$ cat src/rtl/udp_rx_depacketizer.sv
`default_nettype none
// ============================================================================
// Module      : udp_rx_depacketizer
// Description : Parses Ethernet/IPv4/UDP headers from an 8-bit MAC rx
//               stream, filters on local MAC/IP/port, and forwards only the
//               UDP payload with a correct last.
// Revision    : 1.0 - initial release
// ============================================================================
module udp_rx_depacketizer #(
    parameter bit BCAST_EN  = 1'b1,
    parameter int HDR_BYTES = 42
) (
    input  logic        clk,
    input  logic        reset,
    input  logic [7:0]  in_data,
    input  logic        in_valid,
    input  logic        in_last,
    output logic        in_ready,
    output logic [7:0]  out_data,
    output logic        out_valid,
    output logic        out_last,
    input  logic        out_ready,
    input  logic [47:0] local_mac,
    input  logic [31:0] local_ip,
    input  logic [15:0] dst_port,
    input  logic [15:0] dst_port2,
    output logic        port_sel,
    output logic        frame_ok,
    output logic        frame_drop,
    output logic        frame_trunc,
    output logic [15:0] ok_cnt,
    output logic [15:0] drop_cnt
);

    localparam logic [5:0] c_hdrLast = 6'(HDR_BYTES - 1);

    typedef enum logic [1:0] {
        ST_HDR     = 2'd0,
        ST_PAYLOAD = 2'd1,
        ST_PAD     = 2'd2,
        ST_DROP    = 2'd3
    } state_t;

    state_t      r_state;
    state_t      w_nextState;
    logic [5:0]  r_hdrCnt;
    logic        r_fail;
    logic        r_macUcast;
    logic        r_macBcast;
    logic        r_portHi0;
    logic        r_portHi1;
    logic        r_pendPort;
    logic [15:0] r_udpLen;
    logic [15:0] r_remain;
    logic        r_portSel;
    logic        r_frameOk;
    logic        r_frameDrop;
    logic        r_frameTrunc;
    logic [15:0] r_okCnt;
    logic [15:0] r_dropCnt;

    logic        w_hs;
    logic [7:0]  w_macByte;
    logic [7:0]  w_fieldByte;
    logic        w_fieldChk;
    logic        w_macUcastOk;
    logic        w_macBcastOk;
    logic        w_port0;
    logic        w_port1;
    logic [15:0] w_lenVal;
    logic        w_byteFail;
    logic        w_failAcc;
    logic        w_hdrDone;
    logic        w_payEnd;
    logic        w_okEvt;
    logic        w_dropEvt;
    logic        w_truncEvt;

    assign w_hs = in_valid & in_ready;

    // Expected constant/config byte for each checked header position
    always_comb begin
        w_macByte   = 8'h00;
        w_fieldByte = 8'h00;
        w_fieldChk  = 1'b0;
        case (r_hdrCnt)
            6'd0:  w_macByte = local_mac[47:40];
            6'd1:  w_macByte = local_mac[39:32];
            6'd2:  w_macByte = local_mac[31:24];
            6'd3:  w_macByte = local_mac[23:16];
            6'd4:  w_macByte = local_mac[15:8];
            6'd5:  w_macByte = local_mac[7:0];
            6'd12: begin w_fieldByte = 8'h08;          w_fieldChk = 1'b1; end
            6'd13: begin w_fieldByte = 8'h00;          w_fieldChk = 1'b1; end
            6'd14: begin w_fieldByte = 8'h45;          w_fieldChk = 1'b1; end
            6'd23: begin w_fieldByte = 8'h11;          w_fieldChk = 1'b1; end
            6'd30: begin w_fieldByte = local_ip[31:24]; w_fieldChk = 1'b1; end
            6'd31: begin w_fieldByte = local_ip[23:16]; w_fieldChk = 1'b1; end
            6'd32: begin w_fieldByte = local_ip[15:8];  w_fieldChk = 1'b1; end
            6'd33: begin w_fieldByte = local_ip[7:0];   w_fieldChk = 1'b1; end
            default: ;
        endcase
    end

    assign w_macUcastOk = ((r_hdrCnt == 6'd0) ? 1'b1 : r_macUcast) & (in_data == w_macByte);
    assign w_macBcastOk = ((r_hdrCnt == 6'd0) ? 1'b1 : r_macBcast) & (in_data == 8'hFF);
    assign w_port0      = r_portHi0 & (in_data == dst_port[7:0]);
    assign w_port1      = r_portHi1 & (in_data == dst_port2[7:0]);
    assign w_lenVal     = {r_udpLen[15:8], in_data};

    assign w_byteFail = ((r_hdrCnt == 6'd5) && !(w_macUcastOk || (BCAST_EN && w_macBcastOk)))
                      || (w_fieldChk && (in_data != w_fieldByte))
                      || ((r_hdrCnt == 6'd37) && !w_port0 && !w_port1)
                      || ((r_hdrCnt == 6'd39) && (w_lenVal < 16'd9));

    // Byte 0 starts a fresh frame, so stale failure state is ignored there
    assign w_failAcc = ((r_hdrCnt == 6'd0) ? 1'b0 : r_fail) | w_byteFail;
    assign w_hdrDone = (r_hdrCnt == c_hdrLast);
    assign w_payEnd  = (r_remain == 16'd1);

    always_ff @(posedge clk or posedge reset) begin
        if (reset) begin
            r_state <= ST_HDR;
        end else begin
            r_state <= w_nextState;
        end
    end

    always_comb begin
        w_nextState = r_state;
        in_ready    = 1'b1;
        out_valid   = 1'b0;
        out_data    = 8'h00;
        out_last    = 1'b0;
        w_okEvt     = 1'b0;
        w_dropEvt   = 1'b0;
        w_truncEvt  = 1'b0;
        case (r_state)
            ST_HDR: begin
                if (w_hs) begin
                    if (in_last) begin
                        w_dropEvt   = 1'b1;
                        w_nextState = ST_HDR;
                    end else if (w_hdrDone) begin
                        w_nextState = w_failAcc ? ST_DROP : ST_PAYLOAD;
                    end
                end
            end
            ST_PAYLOAD: begin
                in_ready  = out_ready;
                out_valid = in_valid;
                out_data  = in_data;
                out_last  = in_valid & (w_payEnd | in_last);
                if (w_hs) begin
                    if (w_payEnd) begin
                        w_okEvt     = 1'b1;
                        w_nextState = in_last ? ST_HDR : ST_PAD;
                    end else if (in_last) begin
                        w_truncEvt  = 1'b1;
                        w_nextState = ST_HDR;
                    end
                end
            end
            ST_PAD: begin
                if (w_hs && in_last) begin
                    w_nextState = ST_HDR;
                end
            end
            ST_DROP: begin
                if (w_hs && in_last) begin
                    w_dropEvt   = 1'b1;
                    w_nextState = ST_HDR;
                end
            end
            default: w_nextState = ST_HDR;
        endcase
    end

    always_ff @(posedge clk or posedge reset) begin
        if (reset) begin
            r_hdrCnt     <= 6'd0;
            r_fail       <= 1'b0;
            r_macUcast   <= 1'b0;
            r_macBcast   <= 1'b0;
            r_portHi0    <= 1'b0;
            r_portHi1    <= 1'b0;
            r_pendPort   <= 1'b0;
            r_udpLen     <= 16'd0;
            r_remain     <= 16'd0;
            r_portSel    <= 1'b0;
            r_frameOk    <= 1'b0;
            r_frameDrop  <= 1'b0;
            r_frameTrunc <= 1'b0;
            r_okCnt      <= 16'd0;
            r_dropCnt    <= 16'd0;
        end else begin
            r_frameOk    <= w_okEvt;
            r_frameDrop  <= w_dropEvt;
            r_frameTrunc <= w_truncEvt;
            if (w_okEvt) begin
                r_okCnt <= r_okCnt + 16'd1;
            end
            if (w_dropEvt || w_truncEvt) begin
                r_dropCnt <= r_dropCnt + 16'd1;
            end
            if ((r_state == ST_HDR) && w_hs) begin
                r_hdrCnt   <= (in_last || w_hdrDone) ? 6'd0 : r_hdrCnt + 6'd1;
                r_fail     <= w_failAcc;
                r_macUcast <= w_macUcastOk;
                r_macBcast <= w_macBcastOk;
                if (r_hdrCnt == 6'd36) begin
                    r_portHi0 <= (in_data == dst_port[15:8]);
                    r_portHi1 <= (in_data == dst_port2[15:8]);
                end
                if (r_hdrCnt == 6'd37) begin
                    r_pendPort <= !w_port0 && w_port1;
                end
                if (r_hdrCnt == 6'd38) begin
                    r_udpLen[15:8] <= in_data;
                end
                if (r_hdrCnt == 6'd39) begin
                    r_udpLen[7:0] <= in_data;
                end
                if (w_hdrDone && !in_last && !w_failAcc) begin
                    r_remain  <= r_udpLen - 16'd8;
                    r_portSel <= r_pendPort;
                end
            end
            if ((r_state == ST_PAYLOAD) && w_hs && !w_payEnd) begin
                r_remain <= r_remain - 16'd1;
            end
        end
    end

    assign port_sel    = r_portSel;
    assign frame_ok    = r_frameOk;
    assign frame_drop  = r_frameDrop;
    assign frame_trunc = r_frameTrunc;
    assign ok_cnt      = r_okCnt;
    assign drop_cnt    = r_dropCnt;

endmodule
`default_nettype wire
$ cat config.mk
export PLATFORM = asap7
export DESIGN_NAME = udp_rx_depacketizer
export DESIGN_NICKNAME = d
export VERILOG_FILES = /design/src/rtl/udp_rx_depacketizer.sv
export SDC_FILE = /design/constraint.sdc
export NUM_CORES = 1
export LEC_CHECK = 0
export BUFFER_PORTS_ARGS = -buffer_cell BUFx4_ASAP7_75t_R
export CAP_MARGIN = 10
export CORE_MARGIN = 1.5
export CORE_UTILIZATION = 56
export CORNER = BC
export DETAILED_ROUTE_END_ITERATION = 7
export PLACE_DENSITY = 0.87
export SETUP_SLACK_MARGIN = 5.0
export SLEW_MARGIN = 10
export SYNTH_ARGS = -nofsm -noshare
export SYNTH_HDL_FRONTEND = slang
export SYNTH_SLANG_ARGS = --single-unit
$ cat constraint.sdc
# times in ps, capacitances in fF
create_clock -name clk -period 370 [get_ports clk]
set_input_delay 37 -clock clk [delete_from_list [all_inputs] [get_ports clk]]
set_output_delay 37 -clock clk [all_outputs]
set_load 1 [all_outputs]
* After elaboration in Yosys (flattened, before gate mapping)
Index checks and enable logic that the tools add are counted.
Operators by class: equality and inequality tests 34, muxes and demuxes 34, bitwise logic cells 8, magnitude comparators 1, reduce and logical (&&, ||, !) cells 37, add/sub/neg operators 5
Operators with widths (number):
- one-hot mux 8 bit (7 select lines) | 1
- 2-to-1 mux 16 bit | 3
- one-hot mux 8 bit (6 select lines) | 1
- == test 6 bit, second input constant | 7
- == test 8 bit | 5
- adder 16 x 1 -> 16 bit, second input constant | 2
- == test 6 x 4 -> 1 bit, second input constant | 3
- == test 6 x 5 -> 1 bit, second input constant | 3
- 2-to-1 mux 2 bit | 9
- == test 16 x 1 -> 1 bit, second input constant | 1
- < comparator 16 x 4 -> 1 bit, second input constant | 1
- 2-to-1 mux 1 bit | 16
- subtractor 16 x 1 -> 16 bit, second input constant | 1
- subtractor 16 x 4 -> 16 bit, second input constant | 1
- == test 6 x 2 -> 1 bit, second input constant | 2
- == test 6 x 3 -> 1 bit, second input constant | 2
- logical AND 1 bit | 12
- AND reduction 2 bit | 6
- == test 8 bit, second input constant | 1
- 2-to-1 mux 8 bit | 1
- inequality test 8 bit | 1
- OR reduction 8 bit | 1
- adder 6 x 1 -> 6 bit, second input constant | 1
- bitwise AND 1 bit | 6
- other kinds (17) | 32
Storage, ports and cells: flip-flop bits (word level) 82, output and inout port bits 47, logic and storage cells 136, bits of input ports 125

* Depth between registers and ports, before layout
Gate-level depths: netlist of run 1.
depth after elaboration 16, depth in mapped cells 11, gate-level depth less buffers 9

* Worst setup path before layout of run 1
No wires, ideal clock.
path type register to register, from register r_remain[11], to register r_okCnt[15], in the netlist ok_cnt[15], data arrival time 314.6 ps, required time 354.8 ps, clock period less this slack 329.8 ps, cell stages (with the launch flop) 10, path slack 40.2 ps, path buffers 0, setup time 15.2 ps, cells stage by stage DFFASRHQNx1 AND4x1 AND5x2 NAND2x2 OR5x1 OR5x1 OR5x1 OR3x1 OR3x1 XNOR2x1
Between the ends: cells in the longest elaborated chain, start to end 4
RTL lines:
- start: declaration | line 54 | logic [15:0] r_remain;
- start signal: assignment | line 225 | r_remain <= r_udpLen - 16'd8;
- start signal: assignment | line 230 | r_remain <= r_remain - 16'd1;
- == test 16 x 1 -> 1 bit | line 119 | assign w_payEnd = (r_remain == 16'd1);
- 2-to-1 mux 1 bit | line 155 | if (w_payEnd) begin
- 2-to-1 mux 1 bit | line 154 | if (w_hs) begin
- 2-to-1 mux 1 bit | line 138 | case (r_state)
- end signal: assignment | line 201 | r_okCnt <= r_okCnt + 16'd1;
- end: declaration | line 59 | logic [15:0] r_okCnt;
No other way between the ends. A chain may end at the register's enable or synchronous reset.

* Worst setup path in the final report of run 1
from register r_hdrCnt[3], to register r_state[1]
Between the ends: cells in the longest elaborated chain, start to end 16, elaborated cells between the ends (all ways) 46, those cells by class eq/ne (19); mux (11); bitwise (3); reduce/logical (13)
RTL lines:
- start: declaration | line 46 | logic [5:0] r_hdrCnt;
- start signal: assignment | line 207 | r_hdrCnt <= (in_last || w_hdrDone) ? 6'd0 : r_hdrCnt + 6'd1;
- == test 6 x 3 -> 1 bit, or another cell as far along | line 86, 111
- one-hot mux 8 bit (6 select lines) | line 86 | case (r_hdrCnt)
- == test 8 bit | line 105 | assign w_macUcastOk = ((r_hdrCnt == 6'd0) ? 1'b1 : r_macUcast) & (in_data == w_macByte);
- bitwise AND 1 bit | line 105
- logical OR 1 bit | line 111 | assign w_byteFail = ((r_hdrCnt == 6'd5) && !(w_macUcastOk || (BCAST_EN && w_macBcastOk)))
- logical NOT 1 bit | line 111
- logical AND 1 bit | line 111
- logical OR 1 bit | line 112 | || (w_fieldChk && (in_data != w_fieldByte))
- logical OR 1 bit | line 113 | || ((r_hdrCnt == 6'd37) && !w_port0 && !w_port1)
- logical OR 1 bit | line 114 | || ((r_hdrCnt == 6'd39) && (w_lenVal < 16'd9));
- bitwise OR 1 bit | line 117 | assign w_failAcc = ((r_hdrCnt == 6'd0) ? 1'b0 : r_fail) | w_byteFail;
- 2-to-1 mux 2 bit | line 145 | w_nextState = w_failAcc ? ST_DROP : ST_PAYLOAD;
- 2-to-1 mux 2 bit | line 144 | end else if (w_hdrDone) begin
- 2-to-1 mux 2 bit | line 141 | if (in_last) begin
- 2-to-1 mux 2 bit | line 140 | if (w_hs) begin
- one-hot mux 2 bit (3 select lines) | line 138
- end signal: assignment | line 125 | r_state <= w_nextState;
- end: declaration | line 44 | state_t r_state;
Parallel ways exist; a longest one is shown, timed or not. The select of a mux whose other input is x is not followed.

==> results of run 1 <==
[placed cells by master (no fill, tap or decap), types with 3 or more instances in the layout]
master / instances
AND2x2: 26
AND3x1: 39
AND4x1: 18
AND5x1: 7
AO21x1: 33
AO221x1: 7
AO222x2: 3
AO22x1: 18
AO31x2: 8
AO32x1: 26
AOI211x1: 4
AOI21x1: 9
AOI22x1: 24
BUFx3: 9
BUFx4: 180
DFFASRHQNx1: 82
INVx1: 72
INVx5: 4
NAND2x1: 31
NAND3x1: 4
NOR2x1: 13
OA211x2: 3
OA21x2: 32
OA31x2: 4
OAI21x1: 11
OR2x2: 13
OR3x1: 29
OR4x1: 19
OR5x1: 8
TIEHIx1: 82
XNOR2x2: 45
XOR2x2: 27
[where the power goes]
| part | internal (uW) | total (uW) | switching, uW |
|---|---|---|---|
| registers | 342 | 400 | 58.5 |
| clock network | 74.8 | 211 | 137 |
| logic | 317 | 604 | 287 |
| total | 733 | 1220 | 482 |
[per-stage QoR]
step	total power, uW	utilization, %
6_report	1220	71.4
5_1_grt	1260	71.4
4_1_cts	1210	71.4
3_5_place_dp	1010	70.1
3_3_place_gp	1000	70.1
2_1_floorplan	868	-
[flip-flops by register name (all words and copies together) (netlist names), 2 cells and up]
signal,cells
drop_cnt,16
ok_cnt,16
r_remain,16
r_udpLen,16
r_hdrCnt,6
r_state,2
[worst paths after layout]
| check | from | to | slack (ps) | cells after the start |
|---|---|---|---|---|
| min | in_last | frame_drop | 8 | 2 |
| min in group asynchronous | reset | drop_cnt[15] | 21 | 2 |
| min reg2reg | r_portHi0 | r_portHi0 | 39 | 1 |
| max reg2reg | r_hdrCnt[3] | r_state[1] | 21 | 9 |
| max | r_hdrCnt[3] | r_state[1] | 21 | 9 |
| max in group asynchronous | reset | drop_cnt[0] | 259 | 3 |
[cells by family after synthesis]
group                     count (synthesis)  synth area share (%)
buffers and inverters                   114                  6.70
and+or+nand+nor                         211                  21.8
xor gates and xnor gates                 73                  12.7
DFF                                      82                  33.7
other                                     1                0.0474
AOI/OAI and AO/OA                       184                  25.0
[final cells by class]
| cell class | instances | area, um^2 | share of cell area (%) |
|---|---|---|---|
| flip-flops and latches | 82 | 31.1 | 26.8 |
| tie cells | 82 | 3.59 | 3.10 |
| clock buffers | 9 | 0.919 | 0.793 |
| inverters | 73 | 3.21 | 2.77 |
| clock inverters | 7 | 1.15 | 0.994 |
| multi-input cells | 468 | 55.0 | 47.4 |
| repair buffers | 180 | 18.2 | 15.7 |
| well taps | 94 | 2.74 | 2.37 |
[metal layers]
layer	GRT usage [%]	vias up	part of all wire [%]
M1	-	2779	-
M2	24.2	3989	34
M3	20.9	694	47
M4	4.06	85	15
M5	3.20	0	4.0
M6	0	0	0
M7	0	-	0
==> impl_metrics.csv, run 1 <==
group,metric,value,unit
run_status,status,"completed",
critical_path,cp.arrival,396,ps
synthesis,synth_flop_cell,"DFFASRHQNx1",
floorplan,die_h,15.8,um
sta,rsz0062_at_grt,"no",
placed_design,dpl.cell_count,979,
cts,cts_htree_levels,3,
routing,wl_m3,1050,um
power,ir_drop,3.83,mV
layout,finalNetCount,1021,
grt,grt_max_degree,44,
synthesis,synth_top_area_share,33.7,%
layout,drive_gt1_share,40.1,%
floorplan,fp.dieW,15.8,um
cts,clockBufferDepth,2,
critical_path,setup.worst_path.end_class,"flip-flop",
placed_design,io_buffer_count,171,
cts,worstSkewPairLatency,49,ps
synthesis,synth_area,92.3,um^2
routing,vias,7547,
critical_path,startpoint_type,"flip-flop",
layout,fillCellCount,828,
critical_path,worstSetupPathType,"reg2reg",
hold_path,hp-class,"in2reg",
layout,n_antenna_cell,0,
cts,cts.sinks,82,
routing,route.m4.wl,335,um
routing,ant_nets,0,
cts,cts_setup_buffers,0,
sta,setup_viol,0,
cts,postCtsHoldBufs,0,
sta,fin_skew,3.99,ps
floorplan,dieArea,251,um^2
synthesis,syn_avg_cell_area,0.139,um^2
sta,worstMarginPinSlew,151,ps
sta,fin_tns_setup,0,ps
routing,wl_m2,749,um
critical_path,crit_required,416,ps
layout,syn2layout_area_growth,25.6,%
synthesis,synth_warnings,1,
routing,wl_per_cell,2.23,um
synthesis,synth_cells,665,
grt,grt_pass1_vias,6782,
power,leakagePower,0.0692,uW
cts,root_buffer,"BUFx4",
layout,post-route-cell-area,116,um^2
sta,clock.fmax,2860,MHz
routing,vias_per_cell,7.58,
routing,wirelength,2220,um
grt,grt_overflow,0,
placed_design,gp_congestion,0.554,
floorplan,start_util,56.8,%
critical_path,worstPathCellList,"AND4x1, AND3x1, AO32x1, OR4x1, AO222x2, OR4x1, AO221x1, OA21x2, OA21x2",
sta,slew_headroom,52.8,%
floorplan,ios,172,
layout,fin_cells,995,
critical_path,path_buf_inv,0,
job,drv_cap,0,
synthesis,async_flop_share,100,%
power,p_per_area,10500,mW/mm^2
grt,grt_util_all_layers,10.7,%
sta,setup_slack,20.8,ps
synthesis,ys_types,36,
cts,cts_tree,"built",
synthesis,yosys_register_bits,82,
placed_design,dpl.hpwl,1760,um
cts,ctsResizeCount,0,
critical_path,crit_family,"simple AND/OR/NAND/NOR gates",
placed_design,dp_slack,26.2,ps
routing,drt-initial-drc-count,224,
routing,drc,0,
cts,numCtsBuffers,9,
sta,period_share,94.4,%
placed_design,placed_area,114,um^2
floorplan,core,162,um^2
sta,fin_crit,349,ps
synthesis,synth.largest_area_cell,"DFFASRHQNx1",
synthesis,synth.most_common_cell,"DFFASRHQNx1",
sta,hold_violations,0,
synthesis,ys_seq_area_share,33.7,%
cts,path_clk_slew,22,ps
critical_path,worst_path_max_delay_cell,"DFFASRHQNx1",
critical_path,critical-path-max-stage-delay,74,ps
synthesis,yosys-top-cells-area,"DFFASRHQNx1 (34%), XNOR2x2 (7.8%), XOR2x2 (4.7%)",
sta,holdWs,7.79,ps
critical_path,critPathMaxFanout,15,
floorplan,rows,47,
synthesis,synth_common_cells,"DFFASRHQNx1 (82), INVx1 (73), XNOR2x2 (45)",
grt,grt_pass1_wl,3470,um
routing,firstDrtPassIters,4,
sta,drv_slew,0,
No activity file was read; power rests on OpenSTA's default activity.
==> run 2: changes to the inputs <==
Settings changed: CORE_ASPECT_RATIO set to 0.8.
==> run 2 against run 1 <==
First-iteration DRC count rose by 10%. Register-to-register slack improved by 2 ps. Core utilization increased by 0.085 points. Setup slack gained 2.2 ps. Highest routed layer is now M6. Count of clock-buffer cells in the layout grew 5. Die area up 0.19%. Largest cell class unchanged. Clock skew fell by 0.27 ps.
==> impl_metrics.csv, run 2 (same netlist as run 1, synthesis figures left out) <==
group,metric,value,unit
placed_design,io_buffer_count,171,
layout,drive_gt1_share,40.3,%
layout,n_antenna_cell,0,
layout,fillCellCount,817,
cts,cts_tree,"built",
floorplan,fp.dieW,17.4,um
power,intPower,786,uW
routing,vias,7506,
sta,holdWs,8.26,ps
routing,firstDrtPassIters,4,
floorplan,die_h,14.5,um
layout,final_cell_mix,"BUFx4 (180), DFFASRHQNx1 (82), TIEHIx1 (82), INVx1 (72), XNOR2x2 (45)",
floorplan,rows,42,
power,ir_drop,5.56,mV
cts,numCtsBuffers,9,
sta,slew_headroom,47.8,%
routing,ant_nets,0,
power,combPwrFrac,48.8,%
placed_design,dp_slack,29.2,ps
placed_design,dpl.hpwl,1800,um
cts,postCtsHoldBufs,0,
sta,period_share,93.8,%
cts,clockBufferDepth,2,
critical_path,crit_required,404,ps
cts,cts.sinks,82,
grt,grt_pass1_wl,3480,um
cts,worstSkewPairLatency,49,ps
placed_design,gp_congestion,0.562,
sta,worstMarginPinSlew,167,ps
power,power.net_switching,466,uW
sta,drv_slew,0,
power,pwr-share-seq,31.9,%
critical_path,worstPathCellList,"AND4x1, AND5x2, NAND2x2, OR5x1, OR5x1, OR5x1, OR3x1, OR3x1, XNOR2x1",
sta,clock.fmax,2880,MHz
critical_path,setup.worst_path.end_class,"flip-flop",
cts,cts_htree_levels,3,
sta,setup_viol,0,
critical_path,critical-path-max-stage-delay,55,ps
sta,fin_skew,3.71,ps
power,switching_share,37.2,%
critical_path,worstSetupPathType,"reg2reg",
cts,root_buffer,"BUFx4",
power,p_per_area,10800,mW/mm^2
grt,grt_util_all_layers,10.6,%
layout,finalNetCount,1025,
critical_path,worst_path_max_delay_cell,"DFFASRHQNx1",
routing,wirelength,2240,um
routing,drc,0,
job,drv_cap,0,
floorplan,start_util,56.9,%
floorplan,core,162,um^2
placed_design,dpl.cell_count,973,
routing,vias_per_cell,7.59,
grt,grt_overflow,0,
hold_path,hp-class,"in2reg",
layout,fin_cells,989,
sta,setup_slack,23.0,ps
routing,wl_per_cell,2.26,um
sta,fin_tns_setup,0,ps
floorplan,dieArea,251,um^2
critical_path,cp_common_cell,"OR5x1",
cts,ctsResizeCount,0,
layout,syn2layout_area_growth,25.6,%
critical_path,critPathMaxFanout,6,
grt,grt_pass1_vias,6755,
sta,rsz0062_at_grt,"no",
routing,drt-initial-drc-count,247,
power,leakagePower,0.0702,uW
grt,grt_max_degree,50,
sta,fin_crit,347,ps
cts,cts_setup_buffers,0,
sta,hold_violations,0,
power,design_power_total,1250,uW
cts,path_clk_slew,20,ps
power,clock_power_share,19.3,%
run_status,status,"completed",
critical_path,cp.arrival,381,ps
layout,mostFrequentLayoutCell,"BUFx4",
critical_path,startpoint_type,"flip-flop",
floorplan,ios,172,
-- run 2: changes by cell type in the layout (fill, tap and decap cells not counted), sizes merged --
cell | previous run | this run
BUF | 189 | 198
INV | 78 | 75
CKINVDC | 2 | 0
-- run 2: path summary, 6_finish.rpt --
path	from	end	slack (ps)	cells past startpoint
max in group asynchronous	reset	r_udpLen[7]	255	3
min	in_valid	frame_drop	8	2
min in group asynchronous	reset	drop_cnt[14]	25	2
max	r_remain[11]	ok_cnt[15]	23	9
min reg2reg	r_portHi0	r_portHi0	38	1
max reg2reg	r_remain[11]	ok_cnt[15]	23	9
-- run 2: worst max-delay path, delay by kind of cell, from the launching register on --
family        cells  cell delay [ps]
xor+xnor          1               10
flops             1               55
simple gates      8              265
-- run 2: routing by layer --
metal / global-route usage (%) / vias to the layer above / wire length, um
M5: 2.95 / 2 / 71
M1: - / 2788 / -
M4: 6.03 / 83 / 424
M6: 0 / 0 / 3
M7: 0 / - / 0
M3: 18.5 / 707 / 953
M2: 25.0 / 3926 / 785
-- run 2: through the flow --
stage	instance area [um^2]	util, %
2_1_floorplan	95.8	-
3_3_place_gp	114	70.2
3_5_place_dp	114	70.2
4_1_cts	116	71.4
5_1_grt	116	71.4
6_report	116	71.4
-- run 2: area by class of cell --
| class | count | area (um^2) | share of cell area, % |
|---|---|---|---|
| tap | 84 | 2.45 | 2.11 |
| clock inverter | 2 | 0.190 | 0.164 |
| clock buffer | 14 | 1.81 | 1.56 |
| inverter | 73 | 3.21 | 2.77 |
| multi-input combinational | 468 | 55.0 | 47.4 |
| timing repair buffer | 184 | 18.6 | 16.1 |
| tie | 82 | 3.59 | 3.09 |
| sequential | 82 | 31.1 | 26.8 |
-- run 2: power groups by stage --
stage          Sequential [uW]  Clock (uW)  Combinational [uW]
6_report                   399         242                 611
5_1_grt                    403         253                 633
4_1_cts                    399         244                 608
3_3_place_gp               405           0                 600
2_1_floorplan              401           0                 467
3_5_place_dp               406           0                 606
==> run 3: changes to the inputs <==
Settings changed: CTS_BUF_LIST set to BUFx16f_ASAP7_75t_R.
==> run 3 against run 2 <==
Sequential cell count did not move. Sequential share of layout area fell by 0.31 points. Largest power group unchanged. Final cell count did not move. Hold slack improved by 13 ps.
==> impl_metrics.csv, run 3 (same netlist as run 1, synthesis figures left out) <==
group,metric,value,unit
run_status,status,"completed",
cts,cts_tree,"built",
critical_path,path_buf_inv,0,
floorplan,ios,172,
grt,grt_util_all_layers,10.7,%
placed_design,gp_congestion,0.562,
sta,fin_skew,4.41,ps
power,intPower,891,uW
grt,grt_pass1_wl,3490,um
sta,period_share,94.2,%
cts,numCtsBuffers,9,
routing,drc,0,
critical_path,cp_common_cell,"OR5x1",
layout,drive_gt1_share,40.2,%
layout,final_cell_mix,"BUFx4 (171), DFFASRHQNx1 (82), TIEHIx1 (82), INVx1 (73), XNOR2x2 (45)",
routing,drt-initial-drc-count,228,
layout,syn2layout_area_growth,27.1,%
grt,grt_use_m3,18.5,%
sta,fin_tns_setup,0,ps
sta,slew_headroom,47.6,%
placed_design,io_buffer_count,171,
job,drv_cap,0,
floorplan,fp.dieW,17.4,um
sta,drv_slew,0,
layout,utilization,72.3,%
cts,worstSkewPairLatency,39,ps
sta,rsz0062_at_grt,"no",
routing,wirelength,2250,um
floorplan,die_h,14.5,um
cts,root_buffer,"BUFx16f",
routing,wl_per_cell,2.27,um
floorplan,core,162,um^2
grt,grt_pass1_vias,6753,
floorplan,dieArea,251,um^2
cts,postCtsHoldBufs,0,
floorplan,rows,42,
critical_path,worstSetupPathType,"reg2reg",
placed_design,dpl.hpwl,1800,um
power,clock_power_share,26.8,%
power,leakagePower,0.0718,uW
routing,vias,7505,
cts,cts_htree_levels,3,
power,pwr-share-seq,29.0,%
cts,cts_setup_buffers,0,
critical_path,crit_required,392,ps
power,p_per_area,11800,mW/mm^2
grt,grt_overflow,0,
grt,m4_usage,6.20,%
sta,hold_violations,0,
power,ir_drop,5.89,mV
critical_path,critPathMaxFanout,6,
cts,cts.sinks,82,
power,switching_share,35.7,%
floorplan,start_util,56.9,%
layout,finalNetCount,1025,
sta,clock.fmax,2870,MHz
critical_path,cp.arrival,370,ps
critical_path,worst_path_max_delay_cell,"DFFASRHQNx1",
cts,clockBufferDepth,2,
layout,n_antenna_cell,0,
critical_path,worstPathCellList,"AND4x1, AND5x2, NAND2x2, OR5x1, OR5x1, OR5x1, OR3x1, OR3x1, XNOR2x1",
cts,ctsResizeCount,0,
grt,use_m2,25.0,%
routing,vias_per_cell,7.59,
power,power.net_switching,495,uW
critical_path,rrSetupSlack,22,ps
critical_path,setup.worst_path.end_class,"flip-flop",
sta,fin_crit,348,ps
critical_path,startpoint_type,"flip-flop",
sta,setup_viol,0,
power,combPwrFrac,44.2,%
sta,worstMarginPinSlew,168,ps
hold_path,hp-class,"in2reg",
grt,grt.busiest_layer,"M2",
routing,ant_nets,0,
routing,firstDrtPassIters,4,
critical_path,critical-path-max-stage-delay,53,ps
grt,grt_max_degree,50,
critical_path,crit_family,"simple AND/OR/NAND/NOR gates",
cts,path_clk_slew,9,ps
layout,mostFrequentLayoutCell,"BUFx4",
-- run 3: worst register-to-register path: stages, from the launching register on --
cell         delay (ps)
DFFASRHQNx1          53
AND4x1               27
AND5x2               35
NAND2x2              12
OR5x1                46
OR5x1                42
OR5x1                45
OR3x1                32
OR3x1                29
XNOR2x1              11
-- run 3: stage by stage --
stage,total power [uW],setup slack (ps),cells,hold slack (ps),instance area [um^2]
global route,1420,14.6,989,19.3,117
CTS,1380,24.7,989,19.3,117
finish,1390,21.5,989,20.8,117
detailed placement,1010,29.2,973,38.3,114
global placement,1000,32.4,973,38.4,114
floorplan,868,40.2,746,36.2,95.8
-- run 3: worst paths after layout --
check                               endpoint    startpoint  cells past startpoint
min in group asynchronous       drop_cnt[14]         reset                      2
worst min register to register     r_portHi0     r_portHi0                      1
worst min-delay path              frame_drop      in_valid                      2
max in group asynchronous       r_udpLen[14]         reset                      3
worst max register to register    ok_cnt[15]  r_remain[11]                      9
worst max-delay path              ok_cnt[15]  r_remain[11]                      9
-- run 3: power groups by stage --
| stage | registers (uW) | clock network, uW | logic (uW) |
|---|---|---|---|
| after global routing | 406 | 383 | 633 |
| after detailed placement | 406 | 0 | 606 |
| after global placement | 405 | 0 | 600 |
| after floorplan | 401 | 0 | 467 |
| final | 402 | 371 | 612 |
| after CTS | 402 | 374 | 608 |
-- run 3: area by class of cell --
type	count	area (um^2)
sequential	82	31.1
fill	804	45.0
timing repair buffer	184	18.6
multi-input combinational	468	55.0
tap	84	2.45
clock inverter	7	0.467
inverter	73	3.21
clock buffer	9	2.89
tie	82	3.59
-- run 3: per-layer routing --
metal,routed length [um],share of wire (%),vias to the layer above
M2,802,36,3957
M7,0,0,-
M3,956,43,695
M4,420,19,65
M6,0,0,0
M1,-,-,2788
M5,69,3.1,0
